### src/rtl/io_port_select_pkg.sv
// Shared types and constants for the IO board port selector.
// Holds the FSM state enum, the wait counter width and the select-width helper.
package io_port_select_pkg;

  typedef enum logic [2:0] {
    S_IDLE,
    S_DECODE,
    S_WAIT,
    S_ACTIVE,
    S_RELEASE
  } state_t;

  localparam int CNT_W = 4;

  function automatic int n_sel(input int sel_bits);
    return 1 << sel_bits;
  endfunction

endpackage

### src/rtl/io_port_select_onehot_decoder.sv
// Combinational binary-to-one-hot decoder; all outputs low when not enabled.
module onehot_decoder
  import io_port_select_pkg::*;
#(
  parameter int SEL_BITS = 4
) (
  input  logic                         enable,
  input  logic [SEL_BITS-1:0]          binary_in,
  output logic [n_sel(SEL_BITS)-1:0]   decoder_out
);

  always_comb begin
    decoder_out = '0;
    if (enable) begin
      decoder_out[binary_in] = 1'b1;
    end
  end

endmodule

### src/rtl/io_port_select.sv
// Registered Z80 I/O port selector: qualifies IORQ cycles against BASE_ADDR and
// produces a latched one-hot select, single-clock strobes and programmable WAIT.
module io_port_select
  import io_port_select_pkg::*;
#(
  parameter int                ADDR_W      = 8,
  parameter int                SEL_BITS    = 4,
  parameter logic [ADDR_W-1:0] BASE_ADDR   = '0,
  parameter int                WAIT_CYCLES = 2
) (
  input  logic                         clk,
  input  logic                         reset,
  input  logic                         iorq_n,
  input  logic                         m1_n,
  input  logic                         rd_n,
  input  logic                         wr_n,
  input  logic [ADDR_W-1:0]            addr,
  output logic [n_sel(SEL_BITS)-1:0]   sel_out,
  output logic                         rd_strobe,
  output logic                         wr_strobe,
  output logic                         wait_n,
  output logic                         busy
);

  localparam int N_SEL = n_sel(SEL_BITS);
  localparam logic [CNT_W-1:0] WAIT_LOAD =
    (WAIT_CYCLES > 0) ? CNT_W'(WAIT_CYCLES - 1) : '0;

  if (SEL_BITS < 1 || SEL_BITS >= ADDR_W || WAIT_CYCLES < 0 || WAIT_CYCLES > 15 ||
      BASE_ADDR[SEL_BITS-1:0] != '0) begin : g_bad_params
    $error("io_port_select: illegal SEL_BITS, BASE_ADDR low bits or WAIT_CYCLES");
  end

  state_t              state;
  logic [SEL_BITS-1:0] index_q;
  logic                write_q;
  logic                first_q;
  logic [CNT_W-1:0]    wait_cnt;
  logic [N_SEL-1:0]    decoded;
  logic                request;

  // Bus handshake: a cycle is offered while iorq_n is low with exactly one of
  // rd_n/wr_n low; it is held off by wait_n=0 and ends when iorq_n returns high.
  assign request = !iorq_n && m1_n && (rd_n ^ wr_n) &&
                   (addr[ADDR_W-1:SEL_BITS] == BASE_ADDR[ADDR_W-1:SEL_BITS]);

  assign busy = (state != S_IDLE);

  onehot_decoder #(
    .SEL_BITS (SEL_BITS)
  ) u_decoder (
    .enable      (state == S_DECODE),
    .binary_in   (index_q),
    .decoder_out (decoded)
  );

  always_ff @(posedge clk) begin
    if (reset) begin
      state     <= S_IDLE;
      index_q   <= '0;
      write_q   <= 1'b0;
      first_q   <= 1'b0;
      wait_cnt  <= '0;
      sel_out   <= '0;
      rd_strobe <= 1'b0;
      wr_strobe <= 1'b0;
      wait_n    <= 1'b1;
    end else begin
      case (state)
        S_IDLE: begin
          if (request) begin
            index_q <= addr[SEL_BITS-1:0];
            write_q <= !wr_n;
            state   <= S_DECODE;
          end
        end
        S_DECODE: begin
          if (iorq_n) begin
            state <= S_RELEASE;
          end else begin
            sel_out <= decoded;
            wait_n  <= 1'b0;
            first_q <= 1'b1;
            if (WAIT_CYCLES > 0) begin
              wait_cnt <= WAIT_LOAD;
              state    <= S_WAIT;
            end else begin
              state <= S_ACTIVE;
            end
          end
        end
        S_WAIT: begin
          // An aborted cycle drops WAIT immediately and never strobes.
          if (iorq_n) begin
            wait_n   <= 1'b1;
            wait_cnt <= '0;
            state    <= S_RELEASE;
          end else if (wait_cnt == '0) begin
            state <= S_ACTIVE;
          end else begin
            wait_cnt <= wait_cnt - 1'b1;
          end
        end
        S_ACTIVE: begin
          wait_n    <= 1'b1;
          rd_strobe <= first_q && !write_q;
          wr_strobe <= first_q && write_q;
          first_q   <= 1'b0;
          if (iorq_n) begin
            state <= S_RELEASE;
          end
        end
        S_RELEASE: begin
          sel_out   <= '0;
          rd_strobe <= 1'b0;
          wr_strobe <= 1'b0;
          wait_n    <= 1'b1;
          state     <= S_IDLE;
        end
        default: state <= S_IDLE;
      endcase
    end
  end

endmodule

### config.mk
export PLATFORM = ihp-sg13g2
export DESIGN_NAME = io_port_select
export DESIGN_NICKNAME = d
export VERILOG_FILES = /design/src/rtl/io_port_select_pkg.sv /design/src/rtl/io_port_select_onehot_decoder.sv /design/src/rtl/io_port_select.sv
export SDC_FILE = /design/constraint.sdc
export NUM_CORES = 1
export LEC_CHECK = 0
export ABC_AREA = 1
export BUFFER_PORTS_ARGS = -buffer_cell sg13g2_buf_2
export CORE_MARGIN = 22
export CORE_UTILIZATION = 52
export DETAILED_ROUTE_END_ITERATION = 10
export GPL_ROUTABILITY_DRIVEN = 1
export MAX_ROUTING_LAYER = Metal4
export PLACE_DENSITY_LB_ADDON = 0.25
export SLEW_MARGIN = 10
export SYNTH_ARGS = -nofsm -noshare
export SYNTH_HDL_FRONTEND = slang
export SYNTH_SLANG_ARGS = --single-unit
### constraint.sdc
create_clock -name clk -period 1.3 [get_ports clk]
set_clock_uncertainty 0.1 [all_clocks]
set_input_delay 0.195 -clock clk [delete_from_list [all_inputs] [get_ports clk]]
set_output_delay 0.195 -clock clk [all_outputs]
set_load 0.02 [all_outputs]
==> out/metrics.cfg, run 1 <==
[layout]
final_layout_size_suffix_gt1_share_pct=28.5
final_common_cell=sg13g2_nand2_1
antenna_cells_inserted=0
final_cell_area_mm2=0.00400
final_cell_mix=sg13g2_nand2_1 (51), sg13g2_buf_2 (34), sg13g2_nor2_1 (33)
finish.utilization_pct=62.9
final-instance-count-excl-fill=309
fill_cells=346
multiInputGateArea_mm2=0.00152
final_net_count=325
ff_latch_area_mm2=0.00157
areaGrowthSynthToFinish_pct=18.9

[route]
post_drt_via_cell_ratio=5.18
via_count=1600
initialDrtViolationCount=71
drtAntennaViolNets=0
finalWirelength_mm=5.60
detail_route.first_pass.iterations=5
detail_route.wl_per_cell_um=18.1
remaining_drc_errors=0

[setup_path]
timing.critical_path.fanout_max=8
timing.critical_path.slowest_cell_delay_ns=0.28
critical_path.cell_chain=inv_4 -> nor3_1 -> o21ai_1 -> buf_4 -> inv_8 -> buf_1 -> nand2_2 -> a21oi_2
worst_r2r_startpoint=state[2]
crit_path_start=state[2]
timing_worst_setup_path_type=register to register
cp.required_ns=1.29
worst-endpoint-arrival_ns=1.24
cpMaxStageDelayCell=sg13g2_dfrbpq_1
worstSetupEndpointType=register
worstSetupStartpointType=register

[placed_design]
portBuffers=33
dpl.cell_count=300
dp.final_hpwl_mm=4.51
placed_cell_area_mm2=0.00384
gpl.final_weighted_congestion=0.649

[floorplanning]
floorplan.initialDensity_pct=52.9
fp_rows=21
core_area_mm2=0.00636
floorplan.tapcells=0
design.die.area_mm2=0.0155
die_width_um=124
floorplan.die.height_um=124
design.portCount=34

[job]
max_cap_violations=0

[synth]
count_of_synthesis_stage_warnings_from_yosys=1
synth.lib_cells_used.distinct=22
ys_seq_elements=32
synth_sequential_area_ratio_pct=46.6
post_synth_inst_count=230
mappedNetlistArea_mm2=0.00336
postSynthAreaPerCell_um2=14.6

[sta]
finalCriticalPeriod_ns=1.24
final.period_utilization_pct=95.7
maxSlewHeadroom_pct=90.3
number_of_max_fanout_violations_in_the_final_report=0
report.final.hold_viol_count=0
setup_viol_count_final=0
pins_over_slew_limit=0
max_freq_mhz=804
worst_pin_slew_ns=0.243

[clock_network]
htree_levels=3
clkTransAtPathRegs_ns=0.04
post-cts-setup-buffer-count=0
tritoncts_num_sinks=32
clk_path_buf_depth=2
tritoncts.num_buffers=9
tritoncts=built
clock_latency_ns=0.22
clock_tree.root_cell=sg13g2_buf_4
cts.hold.buffers_added=0

[global_routing]
grt_pass1_wl_mm=9.48
globalRouteTotalUtil_pct=7.55
grt-ovfl-total=0
grt_antenna_before_repair=0
grt_max_degree=9
vias_in_the_first_global_route=1706

[power]
power_uw=2890
ir_drop_v=0.0120
power_density_mw_per_mm2=722
p_leak_uw=0.163

[worst_hold_path]
hold_path_startpoint=addr[0]
min-delay-path-class=primary input to register

[outcome]
run_status=finished, final reports clean

cell usage after synthesis (all sizes together):
cell    instances  area [um^2]
o21ai           2         18.1
nor2           36          272
nand3b          1         12.7
dfrbpq         32         1570
inv            19          129
nor2b           4         36.3
a21oi          28          308
nand2          73          610
tiehi           1         7.26
nand3          15          136
buf             7          151
nor3           12          116
per-layer routing:
layer   routed length [um]  GRT usage, %  up-vias
Metal5                   0             -        -
Metal2                2600          12.5      683
Metal3                2800          9.49       31
Metal4                 191        0.0304        0
Metal1                   -             -      886
worst max-delay path, delay by kind of cell, from the launching register on:
| family | cells | cell delay (ns) |
|---|---|---|
| buffers and inverters | 4 | 0.34 |
| flip-flops | 1 | 0.28 |
| AND/OR/NAND/NOR | 2 | 0.24 |
| AO/OA/AOI/OAI | 2 | 0.17 |
stage by stage:
step                      hold WS [ns]  TNS (ns)  worst slack, ns
after global placement           0.163         0            0.114
after detailed placement         0.166         0           0.0807
after global routing            0.0423    -0.103          -0.0223
final                           0.0506         0           0.0556
after floorplan                  0.154         0            0.249
after CTS                       0.0424         0           0.0452
what timing repair did:
item / 4_1_cts / 5_1_grt
setup endpoints to repair: 1 / 9
gates resized for setup: 1 / 4
pin swaps: 0 / 0
flip-flops by register name, indices dropped and copies added (netlist names):
register and count:
sel_out 16, wait_cnt 4, write_q 1, wr_strobe 1, rd_strobe 1, wait_n 1, index_q 4, first_q 1
state 3
where the power goes:
group | internal [uW] | switching (uW)
Clock | 252 | 211
Combinational | 312 | 585
Sequential | 1480 | 49.8
cell families (layout without fill, tap and decap cells):
| family | count (synthesis) | in the layout | share of synthesized area (%) |
|---|---|---|---|
| AOI/OAI and AO/OA | 30 | 30 | 9.71 |
| other | 1 | 32 | 0.216 |
| DFF | 32 | 32 | 46.6 |
| and+or+nand+nor | 141 | 141 | 35.2 |
| buffers and inverters | 26 | 74 | 8.31 |
final timing paths:
check	to	slack, ns	depth (start not counted)
max	sel_out[13]	0.06	8
max reg2reg	sel_out[13]	0.06	8
min reg2reg	wait_cnt[3]	0.18	2
min	index_q[0]	0.05	3
area by class of cell:
| class | count | share of cell area (%) |
|---|---|---|
| inverter | 19 | 3.22 |
| sequential | 32 | 39.2 |
| clock buffer | 9 | 3.27 |
| multi-input combinational | 171 | 38.1 |
| tie | 32 | 5.80 |
| timing repair buffer | 46 | 10.4 |
Power figures use the tool's default switching activity.
==> run 2: changes to the inputs <==
- CORE_UTILIZATION: 52 -> 51
- clock period: 1.3 -> 1.1 ns (I/O delays scaled with it)
==> run 2 against run 1 <==
Against the previous run: the run now ends with negative setup slack unresolved; critical path depth is 1 lower; combinational power is 82% higher; fmax is 12% higher; first-iteration DRC count is 1.4% lower; power is 39% higher; sequential power is 20% higher; largest cell class is now multi-input gates; largest power group unchanged; highest routed layer unchanged.
==> out/metrics.cfg, run 2 (synthesized netlist as in run 1, its figures left out) <==
[outcome]
run_status=finished, violations left
violations_in_the_final_reports=negative setup slack

[global_routing]
grt_antenna_before_repair=0
globalRouteTotalUtil_pct=7.61
grt_pass1_wl_mm=9.47
grt_max_degree=9
grt-ovfl-total=0
vias_in_the_first_global_route=1673

[layout]
final_common_cell=sg13g2_nand2_1
fill_cells=328
final_layout_size_suffix_gt1_share_pct=34.2
final_cell_area_mm2=0.00447
finish.utilization_pct=69.3
antenna_cells_inserted=0
final-instance-count-excl-fill=336
final_cell_mix=sg13g2_nand2_1 (46), sg13g2_buf_2 (35), sg13g2_tiehi (32)
final_net_count=352
number_of_flip_flops_under_the_largest_register_name=16
areaGrowthSynthToFinish_pct=32.7
largest_registers=sel_out: 16 flops, index_q: 4 flops, wait_cnt: 4 flops
largest_register=sel_out

[setup_path]
worstSetupStartpointType=register
ff2ff_path_depth=7
timing_worst_setup_path_type=register to register
worst-endpoint-arrival_ns=1.10
cp.required_ns=1.09
crit_path_end=sel_out[15]
timing.critical_path.fanout_max=4
timing.reg2reg.setup_slack_ns=-0.007
timing.rr.end=sel_out[15]
crit_path_start=state[2]
worst_r2r_startpoint=state[2]
worstSetupEndpointType=register

[floorplanning]
design.portCount=34
floorplan.tapcells=0
fp_rows=21
floorplan.die.height_um=125
core_area_mm2=0.00644
floorplan.initialDensity_pct=52.2
design.die.area_mm2=0.0157
die_width_um=125

[clock_network]
clock_latency_ns=0.22
cts.hold.buffers_added=0
clock_tree.root_cell=sg13g2_buf_4
tritoncts.num_buffers=9
htree_levels=3
tritoncts_num_sinks=32
clk_path_buf_depth=2
tritoncts=built
clkTransAtPathRegs_ns=0.04

[placed_design]
dp.final_hpwl_mm=4.70
gpl.final_weighted_congestion=0.676
dpl.cell_count=313
portBuffers=33
placed_cell_area_mm2=0.00400

[route]
initialDrtViolationCount=70
metal2Wirelength_mm=3.22
detail_route.first_pass.iterations=4
via_count=1711
drtAntennaViolNets=0
detailroute.wirelength.metal3_mm=2.85
finalWirelength_mm=6.20
detailroute.wirelength.metal4_um=134
detail_route.wl_per_cell_um=18.5
remaining_drc_errors=0
post_drt_via_cell_ratio=5.09

[sta]
max_freq_mhz=904
worst_pin_slew_ns=0.243
aggregate_negative_setup_slack_ns=-0.00677
pins_over_slew_limit=0
setup_viol_count_final=1
final.period_utilization_pct=101
finalCriticalPeriod_ns=1.11
setup_ws_ns=-0.00677
maxSlewHeadroom_pct=90.3
number_of_max_fanout_violations_in_the_final_report=0
rsz0062_at_grt=true
report.final.hold_viol_count=0

[power]
power_density_mw_per_mm2=901
ir_drop_v=0.0134
p_leak_uw=0.147

[job]
max_cap_violations=0

[worst_hold_path]
min-delay-path-class=primary input to register

==> run 2: cell types whose count changed in the layout (fill, tap and decap cells not counted), moves of 4 or more <==
cell	change
sg13g2_buf_1	+17
sg13g2_buf_8	+5
sg13g2_nand2_1	-5
sg13g2_nand2_2	+5
sg13g2_nor2_1	-4
sg13g2_nor2_2	+4
==> run 2: cell type report <==
cell class                 instances  area, um^2  share of cell area (%)
inverter                          19         132                    2.97
sequential                        32        1570                    35.2
clock buffer                       9         131                    2.93
tie                               32         232                    5.20
timing repair buffer              73         818                    18.3
multi-input combinational        171        1580                    35.4
==> run 2: worst min path at each step <==
stage,startpoint,endpoint,slack [ns],cells past startpoint
finish,addr[1],index_q[1],0.02,3
global route,addr[2],index_q[2],0.005,3
CTS,addr[1],index_q[1],0.01,3
detailed placement,wait_cnt[3],wait_cnt[3],0.17,2
global placement,wait_cnt[3],wait_cnt[3],0.16,2
floorplan,wait_cnt[3],wait_cnt[3],0.15,2
==> run 2: layer usage <==
metal,track usage (%),share of wire [%],vias to the layer above
Metal2,13.1,52,742
Metal4,0,2.2,0
Metal1,-,-,943
Metal3,9.19,46,26
Metal5,-,0,-
==> run 2: worst max-delay path: stages, from the launching register on <==
cell             delay (ns)
sg13g2_dfrbpq_2        0.22
sg13g2_buf_2           0.12
sg13g2_nand3_1         0.19
sg13g2_nand3_1         0.09
sg13g2_buf_4           0.11
sg13g2_nor2_1          0.05
sg13g2_nand2_2         0.05
sg13g2_a21oi_2         0.05
==> run 2: stage by stage <==
stage | total power [uW] | worst slack, ns | hold WS [ns]
after floorplan | 2750 | 0.0490 | 0.154
after global placement | 2980 | -0.0214 | 0.163
after detailed placement | 3000 | -0.0271 | 0.171
after CTS | 3650 | 0.000530 | 0.0120
after global routing | 4250 | -0.0708 | 0.00534
final | 4020 | -0.00677 | 0.0174
==> run 2: timing repair <==
action / CTS / global route
setup endpoints to repair: 20 / 29
gates resized for setup: 7 / 25
setup buffers: 5 / 9
pin swaps: 2 / 9
==> run 2: power by group <==
part | total [uW] | switching (uW) | internal [uW]
registers | 1840 | 80.2 | 1760
logic | 1630 | 817 | 813
clock network | 559 | 260 | 298
total | 4020 | 1160 | 2870
